`src/rtl/mbus_rx_msg_buffer_pkg.sv`:
```
// Shared widths, FIFO entry encoding and FSM state type for the MBus receive message buffer.
package mbus_rx_msg_buffer_pkg;

    localparam int unsigned ADDR_WIDTH  = 8;
    localparam int unsigned DATA_WIDTH  = 32;
    localparam int unsigned TYPE_WIDTH  = 2;
    localparam int unsigned ENTRY_WIDTH = DATA_WIDTH + TYPE_WIDTH;
    localparam int unsigned CNT_WIDTH   = 8;

    typedef enum logic [TYPE_WIDTH-1:0] {
        TYPE_HDR      = 2'b00,
        TYPE_DATA     = 2'b01,
        TYPE_END_OK   = 2'b10,
        TYPE_END_FAIL = 2'b11
    } entry_type_e;

    typedef struct packed {
        entry_type_e             etype;
        logic [DATA_WIDTH-1:0]   data;
    } entry_t;

    typedef enum logic [2:0] {
        ST_IDLE      = 3'd0,
        ST_W_HDR     = 3'd1,
        ST_W_DATA    = 3'd2,
        ST_W_END     = 3'd3,
        ST_ACK       = 3'd4,
        ST_WAIT_NEXT = 3'd5
    } state_e;

    function automatic logic [CNT_WIDTH-1:0] sat_inc(input logic [CNT_WIDTH-1:0] v);
        return (v == '1) ? v : v + CNT_WIDTH'(1);
    endfunction

endpackage

```
`src/rtl/mbus_rx_msg_buffer_if.sv`:
```
// Node-side receive handshake plus consumer-side FIFO read port of the message buffer.
interface mbus_rx_msg_buffer_if;
    import mbus_rx_msg_buffer_pkg::*;

    logic [ADDR_WIDTH-1:0] RX_ADDR;
    logic [DATA_WIDTH-1:0] RX_DATA;
    logic                  RX_REQ;
    logic                  RX_PEND;
    logic                  RX_BROADCAST;
    logic                  RX_FAIL;
    logic                  RX_ACK;
    logic [DATA_WIDTH-1:0] OUT_DATA;
    logic [TYPE_WIDTH-1:0] OUT_TYPE;
    logic                  OUT_VALID;
    logic                  OUT_READY;
    logic [CNT_WIDTH-1:0]  OVF_CNT;

    modport slave (
        input  RX_ADDR, RX_DATA, RX_REQ, RX_PEND, RX_BROADCAST, RX_FAIL, OUT_READY,
        output RX_ACK, OUT_DATA, OUT_TYPE, OUT_VALID, OVF_CNT
    );

    modport master (
        output RX_ADDR, RX_DATA, RX_REQ, RX_PEND, RX_BROADCAST, RX_FAIL, OUT_READY,
        input  RX_ACK, OUT_DATA, OUT_TYPE, OUT_VALID, OVF_CNT
    );

endinterface

```
`src/rtl/mbus_rx_msg_buffer_sync_fifo.sv`:
```
// First-word-fall-through synchronous FIFO; occupancy counter drives full/empty.
module mbus_sync_fifo #(
    parameter int unsigned WIDTH = 34,
    parameter int unsigned DEPTH = 16
) (
    input  logic                     clk,
    input  logic                     rst_n,
    input  logic                     push,
    input  logic [WIDTH-1:0]         wdata,
    input  logic                     pop,
    output logic [WIDTH-1:0]         rdata,
    output logic                     full,
    output logic                     empty,
    output logic [$clog2(DEPTH):0]   count
);

    localparam int unsigned AW = $clog2(DEPTH);

    logic [WIDTH-1:0] mem_q [DEPTH];
    logic [AW-1:0]    wptr_q, wptr_d;
    logic [AW-1:0]    rptr_q, rptr_d;
    logic [AW:0]      count_q, count_d;
    logic             push_ok, pop_ok;

    assign full  = (count_q == (AW+1)'(DEPTH));
    assign empty = (count_q == '0);
    assign count = count_q;
    // Head is forced to zero while empty so idle outputs read as zero.
    assign rdata = empty ? '0 : mem_q[rptr_q];

    always_comb begin
        push_ok = push && !full;
        pop_ok  = pop && !empty;
        wptr_d  = wptr_q + AW'(push_ok);
        rptr_d  = rptr_q + AW'(pop_ok);
        count_d = count_q + (AW+1)'(push_ok) - (AW+1)'(pop_ok);
    end

    always_ff @(posedge clk) begin
        if (!rst_n) begin
            wptr_q  <= '0;
            rptr_q  <= '0;
            count_q <= '0;
        end else begin
            wptr_q  <= wptr_d;
            rptr_q  <= rptr_d;
            count_q <= count_d;
        end
    end

    always_ff @(posedge clk) begin
        if (push_ok) mem_q[wptr_q] <= wdata;
    end

endmodule

```
`src/rtl/mbus_rx_msg_buffer.sv`:
```
// Frames node receive words into HDR/DATA/END entries and queues them in a FWFT FIFO.
module mbus_rx_msg_buffer
    import mbus_rx_msg_buffer_pkg::*;
#(
    parameter int unsigned DEPTH       = 16,   // power of two, >= 4
    parameter int unsigned SYNC_STAGES = 2
) (
    input  logic                   CLK_EXT,
    input  logic                   RESETn,
    mbus_rx_msg_buffer_if.slave    bus
);

    logic [SYNC_STAGES-1:0] req_sync_q, req_sync_d;
    logic [SYNC_STAGES-1:0] fail_sync_q, fail_sync_d;
    logic                   rreq, rfail;

    state_e                 state_q, state_d;
    logic [CNT_WIDTH-1:0]   wcnt_q, wcnt_d;
    logic [CNT_WIDTH-1:0]   ovf_q, ovf_d;
    logic                   rx_ack_q, rx_ack_d;
    logic                   pend_q, pend_d;
    logic                   fail_pend_q, fail_pend_d;

    logic                   fail_now, write_state;
    logic                   push;
    entry_t                 push_entry, head;
    logic [ENTRY_WIDTH-1:0] fifo_rdata;
    logic                   fifo_full, fifo_empty;
    logic [$clog2(DEPTH):0] fifo_count_unused;

    assign rreq  = req_sync_q[SYNC_STAGES-1];
    assign rfail = fail_sync_q[SYNC_STAGES-1];

    always_comb begin
        req_sync_d  = (req_sync_q << 1) | SYNC_STAGES'(bus.RX_REQ);
        fail_sync_d = (fail_sync_q << 1) | SYNC_STAGES'(bus.RX_FAIL);
    end

    // A failure seen while the FIFO is full is remembered until END_FAIL fits.
    always_comb begin
        state_d     = state_q;
        wcnt_d      = wcnt_q;
        ovf_d       = ovf_q;
        rx_ack_d    = 1'b0;
        pend_d      = pend_q;
        fail_pend_d = fail_pend_q;
        push        = 1'b0;
        push_entry  = '0;

        fail_now    = fail_pend_q || rfail;
        write_state = (state_q == ST_W_HDR) || (state_q == ST_W_DATA) || (state_q == ST_W_END) ||
                      ((state_q == ST_WAIT_NEXT) && fail_now);
        if (write_state && fifo_full) ovf_d = sat_inc(ovf_q);

        unique case (state_q)
            ST_IDLE: begin
                fail_pend_d = 1'b0;
                if (rreq) begin
                    state_d = ST_W_HDR;
                    wcnt_d  = '0;
                end
            end
            ST_ACK: begin
                if (rreq) rx_ack_d = 1'b1;
                else      state_d  = pend_q ? ST_WAIT_NEXT : ST_IDLE;
            end
            default: begin
                if (fail_now) begin
                    if (fifo_full) begin
                        fail_pend_d = 1'b1;
                    end else begin
                        push             = 1'b1;
                        push_entry.etype = TYPE_END_FAIL;
                        push_entry.data  = DATA_WIDTH'(wcnt_q);
                        fail_pend_d      = 1'b0;
                        state_d          = ST_IDLE;
                    end
                end else if (state_q == ST_WAIT_NEXT) begin
                    if (rreq) state_d = ST_W_DATA;
                end else if (!fifo_full) begin
                    push = 1'b1;
                    if (state_q == ST_W_HDR) begin
                        push_entry.etype = TYPE_HDR;
                        push_entry.data  = DATA_WIDTH'({bus.RX_BROADCAST, bus.RX_ADDR});
                        state_d          = ST_W_DATA;
                    end else if (state_q == ST_W_DATA) begin
                        push_entry.etype = TYPE_DATA;
                        push_entry.data  = bus.RX_DATA;
                        wcnt_d           = sat_inc(wcnt_q);
                        pend_d           = bus.RX_PEND;
                        state_d          = bus.RX_PEND ? ST_ACK : ST_W_END;
                        rx_ack_d         = bus.RX_PEND;
                    end else begin
                        push_entry.etype = TYPE_END_OK;
                        push_entry.data  = DATA_WIDTH'(wcnt_q);
                        state_d          = ST_ACK;
                        rx_ack_d         = 1'b1;
                    end
                end
            end
        endcase
    end

    always_ff @(posedge CLK_EXT) begin
        if (!RESETn) begin
            req_sync_q  <= '0;
            fail_sync_q <= '0;
            state_q     <= ST_IDLE;
            wcnt_q      <= '0;
            ovf_q       <= '0;
            rx_ack_q    <= 1'b0;
            pend_q      <= 1'b0;
            fail_pend_q <= 1'b0;
        end else begin
            req_sync_q  <= req_sync_d;
            fail_sync_q <= fail_sync_d;
            state_q     <= state_d;
            wcnt_q      <= wcnt_d;
            ovf_q       <= ovf_d;
            rx_ack_q    <= rx_ack_d;
            pend_q      <= pend_d;
            fail_pend_q <= fail_pend_d;
        end
    end

    mbus_sync_fifo #(
        .WIDTH (ENTRY_WIDTH),
        .DEPTH (DEPTH)
    ) u_fifo (
        .clk   (CLK_EXT),
        .rst_n (RESETn),
        .push  (push),
        .wdata (push_entry),
        .pop   (bus.OUT_READY),
        .rdata (fifo_rdata),
        .full  (fifo_full),
        .empty (fifo_empty),
        .count (fifo_count_unused)
    );

    assign head          = entry_t'(fifo_rdata);
    assign bus.OUT_DATA  = head.data;
    assign bus.OUT_TYPE  = head.etype;
    assign bus.OUT_VALID = !fifo_empty;
    assign bus.RX_ACK    = rx_ack_q;
    assign bus.OVF_CNT   = ovf_q;

endmodule
```
`src/flat_wrapper.sv`:
```
// flat-port wrapper written by rule: the top's interface ports become plain ports
module mbus_rx_msg_buffer_flat import mbus_rx_msg_buffer_pkg::*;
#(
    parameter int unsigned DEPTH       = 16,                        
    parameter int unsigned SYNC_STAGES = 2
)
  (CLK_EXT, RESETn, bus_RX_ADDR, bus_RX_DATA, bus_RX_REQ, bus_RX_PEND, bus_RX_BROADCAST, bus_RX_FAIL, bus_OUT_READY, bus_RX_ACK, bus_OUT_DATA, bus_OUT_TYPE, bus_OUT_VALID, bus_OVF_CNT);
  mbus_rx_msg_buffer_if bus_i ();
  input  logic CLK_EXT;
  input  logic RESETn;
  input wire logic [$bits(bus_i.RX_ADDR)-1:0] bus_RX_ADDR;
  input wire logic [$bits(bus_i.RX_DATA)-1:0] bus_RX_DATA;
  input wire logic [$bits(bus_i.RX_REQ)-1:0] bus_RX_REQ;
  input wire logic [$bits(bus_i.RX_PEND)-1:0] bus_RX_PEND;
  input wire logic [$bits(bus_i.RX_BROADCAST)-1:0] bus_RX_BROADCAST;
  input wire logic [$bits(bus_i.RX_FAIL)-1:0] bus_RX_FAIL;
  input wire logic [$bits(bus_i.OUT_READY)-1:0] bus_OUT_READY;
  output wire logic [$bits(bus_i.RX_ACK)-1:0] bus_RX_ACK;
  output wire logic [$bits(bus_i.OUT_DATA)-1:0] bus_OUT_DATA;
  output wire logic [$bits(bus_i.OUT_TYPE)-1:0] bus_OUT_TYPE;
  output wire logic [$bits(bus_i.OUT_VALID)-1:0] bus_OUT_VALID;
  output wire logic [$bits(bus_i.OVF_CNT)-1:0] bus_OVF_CNT;
  assign bus_i.RX_ADDR = bus_RX_ADDR;
  assign bus_i.RX_DATA = bus_RX_DATA;
  assign bus_i.RX_REQ = bus_RX_REQ;
  assign bus_i.RX_PEND = bus_RX_PEND;
  assign bus_i.RX_BROADCAST = bus_RX_BROADCAST;
  assign bus_i.RX_FAIL = bus_RX_FAIL;
  assign bus_i.OUT_READY = bus_OUT_READY;
  assign bus_RX_ACK = bus_i.RX_ACK;
  assign bus_OUT_DATA = bus_i.OUT_DATA;
  assign bus_OUT_TYPE = bus_i.OUT_TYPE;
  assign bus_OUT_VALID = bus_i.OUT_VALID;
  assign bus_OVF_CNT = bus_i.OVF_CNT;
  mbus_rx_msg_buffer #(.DEPTH(DEPTH), .SYNC_STAGES(SYNC_STAGES)) u_core (.CLK_EXT(CLK_EXT), .RESETn(RESETn), .bus(bus_i));
endmodule
```
`config.mk`:
```
export PLATFORM = asap7
export DESIGN_NAME = mbus_rx_msg_buffer_flat
export DESIGN_NICKNAME = d
export VERILOG_FILES = /design/src/rtl/mbus_rx_msg_buffer_pkg.sv /design/src/rtl/mbus_rx_msg_buffer_if.sv /design/src/rtl/mbus_rx_msg_buffer_sync_fifo.sv /design/src/rtl/mbus_rx_msg_buffer.sv /design/src/flat_wrapper.sv
export SDC_FILE = /design/constraint.sdc
export NUM_CORES = 1
export LEC_CHECK = 0
export CORE_MARGIN = 1
export CORE_UTILIZATION = 50
export CORNER = TC
export CTS_CLUSTER_SIZE = 16
export DETAILED_ROUTE_END_ITERATION = 10
export DONT_BUFFER_PORTS = 1
export PLACE_DENSITY = 0.68
export RECOVER_POWER = 50
export SETUP_SLACK_MARGIN = 50.0
export SYNTH_ARGS = -nofsm -noshare
export SYNTH_HDL_FRONTEND = slang
export SYNTH_SLANG_ARGS = --single-unit
```
`constraint.sdc`:
```
# times in ps, capacitances in fF
create_clock -name CLK_EXT -period 1110 [get_ports CLK_EXT]
set_clock_uncertainty 20 [all_clocks]
set_input_delay 166.5 -clock CLK_EXT [delete_from_list [all_inputs] [get_ports CLK_EXT]]
set_output_delay 166.5 -clock CLK_EXT [all_outputs]
set_load 5 [all_outputs]
```
`asap7_excerpts/config.mk`:
```
# Excerpt of asap7/config.mk
# The design's config.mk overrides what is set with ?=.
export DONT_USE_CELLS          = *x1p*_ASAP7* *xp*_ASAP7*
export DONT_USE_CELLS          += SDF* ICG*
export IO_PLACER_H             ?= M4
export IO_PLACER_V             ?= M5
export PLACE_DENSITY ?= 0.60
export MIN_ROUTING_LAYER       ?= M2
export MIN_CLK_ROUTING_LAYER   ?= M4
export MAX_ROUTING_LAYER       ?= M7
```
`asap7_excerpts/tech.lef`:
```
# Excerpt of asap7/lef/asap7_tech_1x_201209.lef
LAYER M1
  TYPE ROUTING ;
  DIRECTION VERTICAL ;
  PITCH 0.036 ;
  WIDTH 0.018 ;
END M1
LAYER M2
  TYPE ROUTING ;
  DIRECTION HORIZONTAL ;
  WIDTH 0.018 ;
  PITCH 0.045 0.036 ;
END M2
LAYER M3
  TYPE ROUTING ;
  DIRECTION VERTICAL ;
  PITCH 0.036 ;
  WIDTH 0.018 ;
END M3
LAYER M4
  TYPE ROUTING ;
  DIRECTION HORIZONTAL ;
  PITCH 0.048 ;
  WIDTH 0.024 ;
END M4
LAYER M5
  TYPE ROUTING ;
  DIRECTION VERTICAL ;
  PITCH 0.048 ;
  WIDTH 0.024 ;
END M5
LAYER M6
  TYPE ROUTING ;
  DIRECTION HORIZONTAL ;
  PITCH 0.064 ;
  WIDTH 0.032 ;
END M6
LAYER M7
  TYPE ROUTING ;
  DIRECTION VERTICAL ;
  PITCH 0.064 ;
  WIDTH 0.032 ;
  TYPE ROUTING ;
  DIRECTION VERTICAL ;
END M7
# Excerpt of asap7/lef/asap7sc7p5t_28_R_1x_220121a.lef
SITE asap7sc7p5t
  CLASS CORE ;
  SIZE 0.054 BY 0.270 ;
END asap7sc7p5t
```
`asap7_excerpts/setRC.tcl`:
```
# Excerpt of asap7/setRC.tcl
# Resistance in kohm and capacitance in fF, per um of wire. Final timing uses extracted values instead.
set_layer_rc -layer M2 -resistance 4.62311E-02 -capacitance 1.84542E-01
set_layer_rc -layer M3 -resistance 3.63251E-02 -capacitance 1.53955E-01
set_layer_rc -layer M4 -resistance 2.03083E-02 -capacitance 1.89434E-01
set_layer_rc -layer M5 -resistance 1.93005E-02 -capacitance 1.71593E-01
set_layer_rc -layer M6 -resistance 1.18619E-02 -capacitance 1.76146E-01
set_layer_rc -layer M7 -resistance 1.25311E-02 -capacitance 1.47030E-01
set_wire_rc -signal -resistance 3.23151E-02 -capacitance 1.73323E-01
set_wire_rc -clock -resistance 5.13971E-02 -capacitance 1.44549E-01
```
`asap7_excerpts/cells.lib`:
```
/* Parts of the Liberty data used for synthesis and timing (excerpt, values as in the source).
   Cells: for some kinds of gate, the type with the most instances after synthesis of run 1. It also
   covers part of the worst setup path after layout of run 1. Some of that path's arcs have their
   delay table, with only the index points near the path's slews and loads. Units and nominal
   conditions, the same in each file, are given once. Other cells, attributes and tables are
   omitted. */
/* asap7/lib/NLDM/asap7sc7p5t_AO_RVT_TT_nldm_211120.lib.gz */
library (asap7sc7p5t_AO_RVT_TT_nldm_211120) {
  delay_model : table_lookup;
  capacitive_load_unit (1,ff);
  leakage_power_unit : "1pW";
  time_unit : "1ps";
  voltage_unit : "1V";
  nom_temperature : 25;
  nom_voltage : 0.7;
  operating_conditions (PVT_0P7V_25C) {
    process : 1;
    temperature : 25;
    voltage : 0.7;
  }
  cell (AO21x1_ASAP7_75t_R) {
    area : 0.08748;
    leakage_power () {
      value : 121.333;
    }
    pin (Y) {
      direction : output;
      function : "(A1 * A2) + (B)";
    }
    pin (A1) {
      direction : input;
      capacitance : 0.556025;
    }
    pin (A2) {
      direction : input;
      capacitance : 0.57002;
    }
    pin (B) {
      direction : input;
      capacitance : 0.570737;
    }
  }
}
/* asap7/lib/NLDM/asap7sc7p5t_INVBUF_RVT_TT_nldm_220122.lib.gz */
library (asap7sc7p5t_INVBUF_RVT_TT_nldm_211120) {
  lu_table_template (delay_template_7x7_x1) {
    variable_1 : input_net_transition;
    variable_2 : total_output_net_capacitance;
  }
  cell (BUFx10_ASAP7_75t_R) {
    area : 0.20412;
    pin (Y) {
      direction : output;
      function : "A";
      timing () {
        related_pin : "A";
        timing_sense : positive_unate;
        timing_type : combinational;
        cell_fall (delay_template_7x7_x1) {
          index_1 ("40, 80, 160");
          index_2 ("92.16, 184.32");
          values ( \
            "66.3514, 97.2964", \
            "77.7196, 108.656", \
            "93.6286, 124.613" \
          );
        }
      }
    }
    pin (A) {
      direction : input;
      capacitance : 1.20694;
    }
  }
}
/* asap7/lib/NLDM/asap7sc7p5t_OA_RVT_TT_nldm_211120.lib.gz */
library (asap7sc7p5t_OA_RVT_TT_nldm_211120) {
  lu_table_template (delay_template_7x7_x1) {
    variable_1 : input_net_transition;
    variable_2 : total_output_net_capacitance;
  }
  cell (OA211x2_ASAP7_75t_R) {
    area : 0.11664;
    pin (Y) {
      direction : output;
      function : "(A1 * B * C) + (A2 * B * C)";
      timing () {
        related_pin : "A2";
        timing_sense : positive_unate;
        timing_type : combinational;
        cell_fall (delay_template_7x7_x1) {
          index_1 ("160, 320");
          index_2 ("1.44, 2.88");
          values ( \
            "68.507, 72.948", \
            "90.3945, 95.163" \
          );
        }
      }
    }
    pin (A1) {
      direction : input;
      capacitance : 0.488092;
    }
    pin (A2) {
      direction : input;
      capacitance : 0.516908;
    }
    pin (B) {
      direction : input;
      capacitance : 0.393812;
    }
    pin (C) {
      direction : input;
      capacitance : 0.404454;
    }
  }
  cell (OA21x2_ASAP7_75t_R) {
    area : 0.10206;
    pin (Y) {
      direction : output;
      function : "(A1 * B) + (A2 * B)";
      timing () {
        related_pin : "A2";
        timing_sense : positive_unate;
        timing_type : combinational;
        cell_fall (delay_template_7x7_x1) {
          index_1 ("5, 10, 20");
          index_2 ("5.76, 11.52");
          values ( \
            "32.9431, 43.0255", \
            "34.3032, 44.415", \
            "37.4671, 47.5623" \
          );
        }
      }
    }
    pin (A1) {
      direction : input;
      capacitance : 0.554684;
    }
    pin (A2) {
      direction : input;
      capacitance : 0.584891;
    }
    pin (B) {
      direction : input;
      capacitance : 0.572654;
    }
  }
}
/* asap7/lib/NLDM/asap7sc7p5t_SEQ_RVT_TT_nldm_220123.lib */
library (asap7sc7p5t_SEQ_RVT_TT_nldm_220123) {
  lu_table_template (delay_template_7x7) {
    variable_1 : input_net_transition;
    variable_2 : total_output_net_capacitance;
  }
  cell (DFFHQNx1_ASAP7_75t_R) {
    area : 0.2916;
    leakage_power () {
      value : 229.737;
    }
    pin (QN) {
      direction : output;
      function : "IQN";
    }
    pin (CLK) {
      direction : input;
      capacitance : 0.474736;
    }
    pin (D) {
      direction : input;
      capacitance : 0.558822;
    }
    ff (IQN,IQNN) {
      clocked_on : "CLK";
      next_state : "!D";
    }
  }
  cell (DFFHQNx3_ASAP7_75t_R) {
    area : 0.32076;
    pin (QN) {
      direction : output;
      function : "IQN";
      timing () {
        related_pin : "CLK";
        timing_sense : non_unate;
        timing_type : rising_edge;
        cell_fall (delay_template_7x7) {
          index_1 ("10, 20");
          index_2 ("46.08, 92.16");
          values ( \
            "138.738, 190.93", \
            "142.064, 194.257" \
          );
        }
      }
    }
    pin (CLK) {
      direction : input;
      capacitance : 0.475262;
    }
    pin (D) {
      direction : input;
      capacitance : 0.55868;
    }
    ff (IQN,IQNN) {
      clocked_on : "CLK";
      next_state : "!D";
    }
  }
}
/* asap7/lib/NLDM/asap7sc7p5t_SIMPLE_RVT_TT_nldm_211120.lib.gz */
library (asap7sc7p5t_SIMPLE_RVT_TT_nldm_211120) {
  lu_table_template (delay_template_7x7_x1) {
    variable_1 : input_net_transition;
    variable_2 : total_output_net_capacitance;
  }
  cell (AND3x1_ASAP7_75t_R) {
    area : 0.08748;
    pin (Y) {
      direction : output;
      function : "(A * B * C)";
      timing () {
        related_pin : "B";
        timing_sense : positive_unate;
        timing_type : combinational;
        cell_fall (delay_template_7x7_x1) {
          index_1 ("10, 20");
          index_2 ("0.72, 1.44");
          values ( \
            "16.3601, 19.0343", \
            "19.7583, 22.4385" \
          );
        }
      }
    }
    pin (A) {
      direction : input;
      capacitance : 0.589755;
    }
    pin (B) {
      direction : input;
      capacitance : 0.553015;
    }
    pin (C) {
      direction : input;
      capacitance : 0.55229;
    }
  }
  cell (NOR2x1_ASAP7_75t_R) {
    area : 0.08748;
    leakage_power () {
      value : 82.0628;
    }
    pin (Y) {
      direction : output;
      function : "(!A * !B)";
    }
    pin (A) {
      direction : input;
      capacitance : 1.00136;
    }
    pin (B) {
      direction : input;
      capacitance : 1.01718;
    }
  }
  cell (OR3x1_ASAP7_75t_R) {
    area : 0.08748;
    pin (Y) {
      direction : output;
      function : "(A) + (B) + (C)";
      timing () {
        related_pin : "C";
        timing_sense : positive_unate;
        timing_type : combinational;
        cell_fall (delay_template_7x7_x1) {
          index_1 ("20, 40");
          index_2 ("0.72, 1.44");
          values ( \
            "31.1625, 34.7543", \
            "34.8504, 38.4776" \
          );
        }
      }
    }
    pin (A) {
      direction : input;
      capacitance : 0.591509;
    }
    pin (B) {
      direction : input;
      capacitance : 0.553062;
    }
    pin (C) {
      direction : input;
      capacitance : 0.553348;
    }
  }
}
```
## Word level (Yosys, flattened, before mapping)

Memories as Yosys holds them, arrays and structs flattened. A register that Yosys moved wholly into a read port is not among the register bits.
Cells that the tools add are included.

| operators by class | value |
|---|---|
| add/subtract/negate cells | 6 |
| equal/unequal tests | 18 |
| mux-type cells | 45 |
| bitwise operators | 9 |
| reductions and logical operators | 20 |

Operators by type and width:

| kind | number |
|---|---|
| 34-bit two-way mux | 8 |
| 8-bit two-way mux | 7 |
| 3-bit two-way mux | 11 |
| 8-bit by 1-bit adder with 8-bit output, second input constant | 2 |
| 8-bit equality test, second input constant | 2 |
| 8-bit one-hot mux with 2 select lines | 1 |
| 1-bit two-way mux | 14 |
| 2-bit inequality test, second input constant | 6 |
| 4-bit by 1-bit adder with 4-bit output | 2 |
| 4-bit inequality test, second input constant | 2 |
| 8-bit AND reduction | 1 |
| 1-bit NOT | 7 |
| 3-bit by 2-bit equality test with 1-bit output, second input constant | 2 |
| 3-bit equality test, second input constant | 2 |
| 3-bit one-hot mux with 2 select lines | 1 |
| 6-bit AND reduction | 1 |
| 5-bit by 1-bit adder with 5-bit output | 1 |
| 5-bit equality test, second input constant | 1 |
| 5-bit logical NOT | 1 |
| 5-bit AND reduction | 1 |
| 5-bit by 1-bit subtractor with 5-bit output | 1 |
| 1-bit logical AND | 4 |
| 1-bit logical OR | 4 |
| 4-bit two-way mux | 1 |
| 10 further kinds | 15 |

| word-level totals | value |
|---|---|
| bits in registers | 39 |
| RAM bits | 544 |
| input port bits | 47 |
| output and inout bits | 44 |
| word-level logic and storage cells | 110 |
| memories kept | 1 |

Memory list:

| memory | depth | width | read ports | clocked after memory_dff | write ports | line | RTL |
|---|---|---|---|---|---|---|---|
| u_core.u_fifo.mem_q | 16 | 34 | 1 | 1 | 1 | mbus_rx_msg_buffer_sync_fifo.sv:19 | `logic [WIDTH-1:0] mem_q [DEPTH];` |

## Longest topological paths before layout

Gate-level depths: netlist of run 1.

| depth | value |
|---|---|
| depth after elaboration | 8 |
| gate-level depth with buffers | 12 |
| mapped depth without buffers | 11 |

## By module

Synthesis of run 1 repeated with hierarchy kept, for this count alone.

| unflattened totals | value |
|---|---|
| cells, all modules | 3136 |
| area total of the unflattened synthesis | 400.863 um^2 |

Modules (own cells, without submodules):

| module | instances | cells each | area each (um^2) | sequential area each (um^2) |
|---|---|---|---|---|
| mbus_sync_fifo | 1 | 2890 | 372.461 | 162.421 |
| mbus_rx_msg_buffer | 1 | 246 | 28.402 | 7.582 |

## Least setup slack after synthesis of run 1

No wires, ideal clock.

| timing path | value |
|---|---|
| path type | register to output |
| start point | reg, netlist name u_core.u_fifo.rptr_q[1] |
| end point | out bus_OUT_TYPE[1] |
| data arrival time | 267.3 ps |
| data required time | 923.5 ps |
| setup slack | 656.2 ps |
| stages on the path, launching flop included | 9 |
| path buffers | 3 |
| cells stage by stage | DFFHQNx1 -> BUFx2 -> BUFx2 -> BUFx2 -> NAND2x1 -> OA211x2 -> OR3x1 -> AND3x1 -> OA21x2 |

RTL lines:

| item | line | RTL |
|---|---|---|
| end: declaration | flat_wrapper.sv:20 | `output wire logic [$bits(bus_i.OUT_TYPE)-1:0] bus_OUT_TYPE;` |

## Cells and area after synthesis of run 1, for the excerpt's cell types

Instances and area:

| library cell | number | total area (um^2) |
|---|---|---|
| DFFHQNx1 | 583 | 170.003 |
| NOR2x1 | 498 | 43.565 |
| AO21x1 | 447 | 39.104 |
| OA211x2 | 283 | 33.009 |
| OR3x1 | 148 | 12.947 |
| OA21x2 | 128 | 13.064 |
| AND3x1 | 104 | 9.098 |
| types not in the excerpt (31) | 1105 | 85.701 |
| total | 3296 | 406.490 |

## Slew, load and delay along the final worst setup path of run 1

With extracted wires. A load is pins plus wire; the timer also models wire resistance, so a delay can differ from the table's value at that load.

| launch | value |
|---|---|
| path type | register to output |
| launch clock arrival | 97.3 ps |

Arcs:

| library cell | arc | transitions | input wire delay (ps) | slew at the input (ps) | output load (fF) | cell delay (ps) |
|---|---|---|---|---|---|---|
| DFFHQNx3 | CLK->QN | rise->fall | 0.0 | 14.5 | 46.96 | 127.9 |
| BUFx10 | A->Y | fall->fall | 16.4 | 154.1 | 142.17 | 78.0 |
| OA211x2 | A2->Y | fall->fall | 149.7 | 475.6 | 0.94 | 109.9 |
| OR3x1 | C->Y | fall->fall | 0.1 | 26.4 | 0.66 | 32.0 |
| AND3x1 | B->Y | fall->fall | 0.0 | 14.0 | 0.78 | 17.9 |
| OA21x2 | A2->Y | fall->fall | 0.1 | 11.6 | 6.27 | 34.7 |

| end of the path | value |
|---|---|
| data arrival time | 666.0 ps |
| data required time | 923.5 ps |
| setup slack | 257.5 ps |

==> impl_metrics.tcl, run 1 <==
set metrics [dict create \
    drc 0 \
    finalInstanceArea_sq_um 406 \
    synth_area_leaders "DFFHQNx1 42%, NOR2x1 11%, AO21x1 9.6%, OA211x2 8.1%, NAND2x1 7.7%" \
    period_share_pct 76.8 \
    final_hold_viol_count 0 \
    critPathArrivalTime_ps 666 \
    yosysMostFrequentCell "DFFHQNx1" \
    cts_root_buffer "BUFx8" \
    r2r.worst_path.cells 7 \
    dp_cells 3298 \
    start_util_pct 50.4 \
    cts_max_level 2 \
    gp_congestion 0.548 \
    synthTopCellsByCount "583 x DFFHQNx1, 498 x NOR2x1, 447 x AO21x1" \
    avgSynthCellArea_sq_um 0.123 \
    r2r-start "u_core.state_q[2]$_SDFFE_PN0P_" \
    status "finished with violations" \
    synthArstFlopShare_pct 0 \
    die_x_microns 30.5 \
    holdBufCountCts 0 \
    netlist_instances 3296 \
    yosysSeqAreaShare_pct 41.8 \
    power_leakage_uw 0.416 \
    ir_drop_v 0.00196 \
    slew_viol_final 476 \
    layout.nets 3127 \
    cp-end-kind "output port" \
    first_pass_iters 5 \
    num_vias 26866 \
    synth_area_sq_um 406 \
    fin_setup_tns_ps 0 \
    reg2reg_to "u_core.u_fifo.mem_q[2][30]$_DFFE_PP_" \
    coreArea_sq_um 807 \
    synth_top_area_share_pct 41.8 \
    wl_m3_microns 4070 \
    grt_pass1_vias 23848 \
    hold_end "u_core.fail_sync_q[1]$_SDFF_PN0_" \
    grtUsagem2_pct 26.1 \
    grt-ovfl-total 0 \
    grt_pass1_wl_microns 13000 \
    cts_tree "built" \
    use_m4_pct 3.90 \
    nFillCells 3966 \
    required_ps 924 \
    portBuffers 0 \
    period_needed_ps 852 \
    placed_cell_area_sq_um 393 \
    post-dp-hpwl_microns 4700 \
    power_density_nw_per_um2 3900 \
    antenna_cells 0 \
    cap_violations 0 \
    drive_gt1_share_pct 19.5 \
    worstSkewPairLatency_ps 97 \
    clkTransAtPathRegs_ps 15 \
    multi_input_area_sq_um 198 \
    finish.cell_count_without_fillers 3350 \
    worst_slew_pin_slew_ps 497 \
    synth_fp_nets 3344 \
    startpoint_type "flop" \
    wire_per_inst_microns 2.60 \
    hold_depth 1 \
    fp-row-count 105 \
    drt-total-wl_microns 8700 \
    die_y_microns 30.5 \
    hp-start "u_core.fail_sync_q[0]$_SDFF_PN0_" \
    first_iter_violations 692 \
    synth-warning-count 1 \
    violations "slew limit" \
    grt_max_degree 164 \
    io_pins 91 \
    rsz0062_at_grt "false" \
    grt.total_usage_pct 10.9 \
    gr-usage-m3_pct 21.9 \
    areaGrowthSynthToFinish_pct -0.0573 \
    max_freq_mhz 1170 \
    cts.sinks 583 \
    slew_headroom_pct -55.2 \
    critPathKind "reg -> out" \
    cts_max_path_buffers 3 \
    setup_viol 0 \
    yosysTopAreaCell "DFFHQNx1" \
    antenna_left 0 \
    busiest_layer "M2" \
    synth_cell_types 38 \
    ys_ff_latch 583 \
    dieArea_sq_um 931 \
    seq_area_sq_um 170 \
    hold_class "reg -> reg" \
    cts_setup_buffers 0 \
    ctsResizeCount 0 \
    m4WireLength_microns 1100 \
    cts-buffers-inserted 42 \
    ff2ff_setup_slack_ps 429 \
    wl_m2_microns 3410 \
    vias_per_cell 8.02 \
    cp_max_fo 163 \
    synth_flop_cell "DFFHQNx1" \
]
routing by layer:
metal,vias to the layer above,share of wire (%)
M1,10363,-
M5,0,1.4
M6,0,0
M3,1519,47
M7,-,0
M2,14850,39
M4,134,13
how the worst max path moves through the flow:
stage	endpoint	depth (start not counted)	start
finish	bus_OUT_TYPE[0]	5	u_core.u_fifo.rptr_q[1]$_SDFF_PN0_
global route	bus_OUT_DATA[25]	6	u_core.u_fifo.rptr_q[0]$_SDFF_PN0_
CTS	bus_OUT_DATA[22]	6	u_core.u_fifo.rptr_q[0]$_SDFF_PN0_
detailed placement	bus_OUT_DATA[22]	6	u_core.u_fifo.rptr_q[0]$_SDFF_PN0_
global placement	bus_OUT_DATA[22]	6	u_core.u_fifo.rptr_q[0]$_SDFF_PN0_
floorplan	bus_OUT_TYPE[1]	8	u_core.u_fifo.rptr_q[1]$_SDFF_PN0_
report_power, final:
group	internal [uW]	switching, uW
Sequential	662	31.5
Combinational	181	232
Clock	257	221
Total	1100	484
registers in the layout, summed over array words and instances (netlist names), 3 cells and up:
name / flops
u_core.u_fifo.rptr_q: 4
u_core.u_fifo.count: 5
u_core.u_fifo.mem_q: 544
u_core.bus.OVF_CNT: 8
u_core.u_fifo.wptr_q: 4
u_core.state_q: 3
u_core.wcnt_q: 8
placed cells by master (no fill, tap or decap), drive strengths merged, types with 3 or more instances in the layout:
| cell type | Yosys | final |
|---|---|---|
| DFFHQN | 583 | 583 |
| NOR2 | 507 | 507 |
| AO21 | 480 | 480 |
| NAND2 | 359 | 359 |
| INV | 305 | 306 |
| OA211 | 283 | 283 |
| OR3 | 151 | 151 |
| OA21 | 128 | 128 |
| AND3 | 104 | 104 |
| BUF | 289 | 78 |
| AND2 | 48 | 48 |
| XNOR2 | 13 | 13 |
| OR4 | 9 | 9 |
| OAI21 | 7 | 7 |
| OR2 | 6 | 6 |
| AOI21 | 5 | 5 |
| AND4 | 3 | 3 |
layout make-up:
| type | instances | share of cell area, % |
|---|---|---|
| multi-input combinational | 2119 | 48.9 |
| sequential | 583 | 41.9 |
| clock buffer | 50 | 3.34 |
| timing repair buffer | 28 | 0.632 |
| clock inverter | 2 | 0.122 |
| inverter | 305 | 3.30 |
| tap | 263 | 1.89 |
metrics by stage:
stage	total power, uW	hold slack (ps)	setup WS [ps]	utilization, %
2_1_floorplan	1090	28.9	656	-
4_1_cts	1580	29.8	318	50.5
5_1_grt	1620	31.7	294	50.4
6_report	1580	29.6	258	50.4
3_5_place_dp	1120	29.6	426	48.7
3_3_place_gp	1120	29.3	429	48.7
critical path: stages, from the launching register on:
cell and delay, ps:
DFFHQNx3 128, BUFx10 78, OA211x2 110, OR3x1 32, AND3x1 18, OA21x2 35
cells by family after synthesis:
group / after synthesis / share of synthesized area (%)
and+or+nand+nor: 1194 / 26.0
AOI/OAI and AO/OA: 910 / 22.4
buffers and inverters: 594 / 9.23
DFF: 583 / 41.8
xor gates and xnor gates: 14 / 0.552
adders and majority gates: 1 / 0.0502
Power figures use the tool's default switching activity.
==> inputs of run 2 (changes only) <==
- PLACE_DENSITY: 0.68 -> 0.7
- clock period: 1110 -> 710 ps (I/O delays scaled with it)
==> impl_metrics.tcl, run 2 (synthesis results as in run 1) <==
set metrics [dict create \
    cts_root_buffer "BUFx8" \
    fin_setup_tns_ps 0 \
    setup_viol 0 \
    io_pins 91 \
    required_ps 774 \
    gp_congestion 0.547 \
    ir_drop_v 0.00295 \
    drc 0 \
    wire_per_inst_microns 2.49 \
    grt.total_usage_pct 10.6 \
    max_freq_mhz 1580 \
    cts_max_path_buffers 3 \
    fp-row-count 105 \
    start_util_pct 50.4 \
    worstSkewPairLatency_ps 97 \
    final_hold_viol_count 0 \
    top_register "u_core.u_fifo.mem_q" \
    grt_pass1_vias 24118 \
    critPathLaunch "u_core.state_q[2]$_SDFFE_PN0P_" \
    pwr-share-comb_pct 26.3 \
    period_share_pct 88.9 \
    antenna_cells 0 \
    cp_max_fo 52 \
    grt_max_degree 140 \
    reg2reg_to "u_core.u_fifo.mem_q[14][19]$_DFFE_PP_" \
    drt-total-wl_microns 8390 \
    largest_register_ffs 544 \
    first_pass_iters 4 \
    cts-buffers-inserted 42 \
    clkTransAtPathRegs_ps 14 \
    num_vias 26592 \
    grt-ovfl-total 0 \
    slew_viol_final 173 \
    ff2ff_setup_slack_ps 79 \
    worst_slew_pin_slew_ps 370 \
    hold_class "in -> reg" \
    cts.sinks 583 \
    total_power_uw 2490 \
    cap_violations 0 \
    swShare_pct 30.3 \
    layout.nets 3139 \
    r2r-start "u_core.state_q[2]$_SDFFE_PN0P_" \
    period_needed_ps 631 \
    final_common_cell "DFFHQNx1" \
    final_cell_mix "580 x DFFHQNx1, 506 x NOR2x1, 447 x AO21x1" \
    power_leakage_uw 0.423 \
    power_switching_uw 755 \
    hold_depth 2 \
    critPathArrivalTime_ps 695 \
    drive_gt1_share_pct 19.9 \
    first_iter_violations 583 \
    power_density_nw_per_um2 6090 \
    rsz0062_at_grt "false" \
    die_x_microns 30.5 \
    intPower_uw 1730 \
    startpoint_type "flop" \
    slew_headroom_pct -15.8 \
    critPathKind "reg -> reg" \
    antenna_left 0 \
    seq_power_share_pct 43.0 \
    p_clk_share_pct 30.7 \
    die_y_microns 30.5 \
    setup.worst_path.end "u_core.u_fifo.mem_q[14][19]$_DFFE_PP_" \
    status "finished with violations" \
    dieArea_sq_um 931 \
    ctsResizeCount 0 \
    areaGrowthSynthToFinish_pct 0.603 \
    grt_pass1_wl_microns 12800 \
    cts_max_level 2 \
    r2r.worst_path.cells 7 \
    nFillCells 3984 \
    vias_per_cell 7.90 \
    portBuffers 0 \
    finalCoreUtilization_pct 50.7 \
    violations "slew limit" \
    seq_area_sq_um 170 \
    post-dp-hpwl_microns 4940 \
    multi_input_area_sq_um 198 \
    coreArea_sq_um 807 \
    cp-end-kind "flop" \
    cts_tree "built" \
]
==> run 2: cell count changes in the layout (fill, tap and decap cells not counted), sizes merged <==
cell / change
BUF: +15
INV: -1
==> run 2: how the worst min path moves through the flow <==
stage | from | endpoint
after floorplan | u_core.fail_sync_q[0]$_SDFF_PN0_ | u_core.fail_sync_q[1]$_SDFF_PN0_
after global placement | u_core.req_sync_q[0]$_SDFF_PN0_ | u_core.req_sync_q[1]$_SDFF_PN0_
after detailed placement | u_core.req_sync_q[0]$_SDFF_PN0_ | u_core.req_sync_q[1]$_SDFF_PN0_
after CTS | bus_RX_REQ | u_core.req_sync_q[0]$_SDFF_PN0_
after global routing | bus_RX_REQ | u_core.req_sync_q[0]$_SDFF_PN0_
final | bus_RX_REQ | u_core.req_sync_q[0]$_SDFF_PN0_
==> run 2: power by group through the flow <==
stage | Combinational (uW) | Sequential, uW | Clock (uW)
after floorplan | 612 | 1090 | 0
after detailed placement | 652 | 1100 | 0
after CTS | 654 | 1070 | 768
after global placement | 646 | 1100 | 0
final | 655 | 1070 | 764
after global routing | 683 | 1070 | 796
==> run 2: cell type report <==
| type | count | area share (%) |
|---|---|---|
| clock buffer | 53 | 3.49 |
| inverter | 305 | 3.28 |
| sequential | 583 | 41.6 |
| clock inverter | 1 | 0.0784 |
| multi-input combinational | 2119 | 48.5 |
| timing repair buffer | 40 | 1.15 |
| tap | 263 | 1.88 |
==> run 2: routing by layer <==
layer | wire [microns] | vias up | global-route usage [%]
M1 | - | 10389 | -
M2 | 3240 | 14610 | 24.8
M3 | 3970 | 1452 | 21.4
M4 | 1030 | 139 | 3.82
M5 | 147 | 2 | 1.56
M6 | 0 | 0 | 0
M7 | 0 | - | 0
==> run 2: repair_timing <==
| item | in CTS | in global routing |
|---|---|---|
| hold buffers | 4 | 0 |
| setup buffers | 0 | 0 |
| hold endpoints to repair | 25 | 0 |
==> run 2: per-stage QoR <==
stage / cells / worst slack, ps / hold slack [ps] / cell area, sq um
finish: 3364 / 78.6 / 7.76 / 409
global route: 3364 / 56.6 / 1.67 / 409
CTS: 3364 / 116 / 3.78 / 410
detailed placement: 3306 / 189 / 30.2 / 395
global placement: 3306 / 197 / 29.8 / 395
floorplan: 3296 / 286 / 28.9 / 406
==> run 2: critical path, cell delays in order, from the launching register on <==
cell	delay, ps
DFFHQNx1	105
INVx1	45
AO221x1	71
OR3x1	55
NOR2x1	77
BUFx2	143
NOR2x1	35
AO21x1	29
==> inputs of run 3 (changes only) <==
- CORE_MARGIN: 1 -> 2
==> impl_metrics.tcl, run 3 (synthesis results as in run 1) <==
set metrics [dict create \
    cts_max_path_buffers 3 \
    required_ps 775 \
    fin_setup_tns_ps 0 \
    portBuffers 0 \
    post-dp-hpwl_microns 4950 \
    period_share_pct 91.5 \
    cts-buffers-inserted 42 \
    slew_viol_final 207 \
    final_common_cell "DFFHQNx1" \
    crit_family "simple AND/OR/NAND/NOR gates" \
    grt-ovfl-total 0 \
    cp-end-kind "flop" \
    cts_max_level 2 \
    largest_register_ffs 544 \
    grt.total_usage_pct 9.19 \
    slowest_delay_ps 141 \
    worstSkewPairLatency_ps 97 \
    first_pass_iters 4 \
    setup_viol 0 \
    wire_per_inst_microns 2.50 \
    layout.nets 3144 \
    antenna_left 0 \
    violations "slew limit" \
    startpoint_type "flop" \
    cp_max_fo 46 \
    final_hold_viol_count 0 \
    hold_depth 1 \
    m4WireLength_microns 956 \
    critPathArrivalTime_ps 714 \
    ir_drop_v 0.00250 \
    drt-total-wl_microns 8410 \
    gp_congestion 0.549 \
    io_pins 91 \
    finalCoreUtilization_pct 50.7 \
    max_freq_mhz 1540 \
    cts.sinks 583 \
    grt_max_degree 140 \
    drc 0 \
    r2r.worst_path.cells 7 \
    cap_violations 0 \
    power_leakage_uw 0.422 \
    clkTransAtPathRegs_ps 15 \
    final_cell_mix "581 x DFFHQNx1, 507 x NOR2x1, 447 x AO21x1" \
    hold_class "in -> reg" \
    cts_root_buffer "BUFx8" \
    status "finished with violations" \
    num_vias 26518 \
    wl_m2_microns 3270 \
    crit_path_cell_trace "INVx1, AO221x1, OR3x1, NOR2x1, BUFx2, NOR2x1, AO21x1" \
    path_common_cell "NOR2x1" \
    grt_pass1_vias 23788 \
    critical_path_buf_inv_count 2 \
    die_x_microns 32.5 \
    dieArea_sq_um 1060 \
    slew_headroom_pct -11.0 \
    areaGrowthSynthToFinish_pct 0.535 \
    fp-row-count 105 \
    start_util_pct 50.4 \
    period_needed_ps 649 \
    worst_slew_pin_slew_ps 355 \
    die_y_microns 32.5 \
    cp.depth 7 \
    drive_gt1_share_pct 19.8 \
    fin_hold_ws_ps 10.0 \
    slowest_stage "BUFx2" \
    grt_pass1_wl_microns 12800 \
    wl_m3_microns 4000 \
    antenna_cells 0 \
    vias_per_cell 7.88 \
    first_iter_violations 689 \
    top_register "u_core.u_fifo.mem_q" \
    rsz0062_at_grt "false" \
    critPathKind "reg -> reg" \
    cts_tree "built" \
    power_density_nw_per_um2 6040 \
    coreArea_sq_um 807 \
]
[run 3: worst register-to-register path: stages, from the launching register on]
cell,delay [ps]
DFFHQNx1,107
INVx1,47
AO221x1,75
OR3x1,55
NOR2x1,108
BUFx2,143
NOR2x1,54
AO21x1,29
[run 3: final timing paths]
kind / start / end / slack [ps]
hold reg to reg: u_core.fail_sync_q[0]$_SDFF_PN0_ / u_core.fail_sync_q[1]$_SDFF_PN0_ / 25
setup reg to reg: u_core.state_q[2]$_SDFFE_PN0P_ / u_core.u_fifo.mem_q[3][31]$_DFFE_PP_ / 61
setup / recovery: u_core.state_q[2]$_SDFFE_PN0P_ / u_core.u_fifo.mem_q[3][31]$_DFFE_PP_ / 61
hold / removal: RESETn / u_core.pend_q$_SDFFE_PN0P_ / 10
[run 3: power breakdown]
group / total (uW) / switching, uW / internal, uW
sequential: 1070 / 37.7 / 1040
clock: 747 / 346 / 401
combinational: 650 / 376 / 273
total: 2470 / 760 / 1710
[run 3: through the flow]
step           cell area, sq um  power, uW  instances  setup slack [ps]
4_1_cts                     409       2480       3367              95.2
6_report                    409       2470       3367              60.5
3_5_place_dp                395       1750       3310               186
3_3_place_gp                395       1740       3310               196
5_1_grt                     409       2530       3367              46.4
2_1_floorplan               406       1700       3296               286
[run 3: timing repair]
action                                  4_1_cts  5_1_grt
setup buffers                                 0        0
endpoints found under the setup margin        0        0
hold buffers                                  5        0
endpoints found under the hold margin        26        0
resized for setup                             0        0
[run 3: layout make-up]
type	instances	area (sq um)
timing repair buffer	45	5.06
multi-input combinational	2119	198
fill	3950	398
inverter	305	13.4
clock inverter	2	0.496
sequential	583	170
clock buffer	50	13.6
tap	263	7.67
[run 3: metal layers]
layer  vias to the layer above  GRT usage, %
M1                       10397             -
M2                       14602          21.4
M3                        1387          18.6
M4                         130          3.09
M5                           2          1.57
M6                           0             0
M7                           -             0
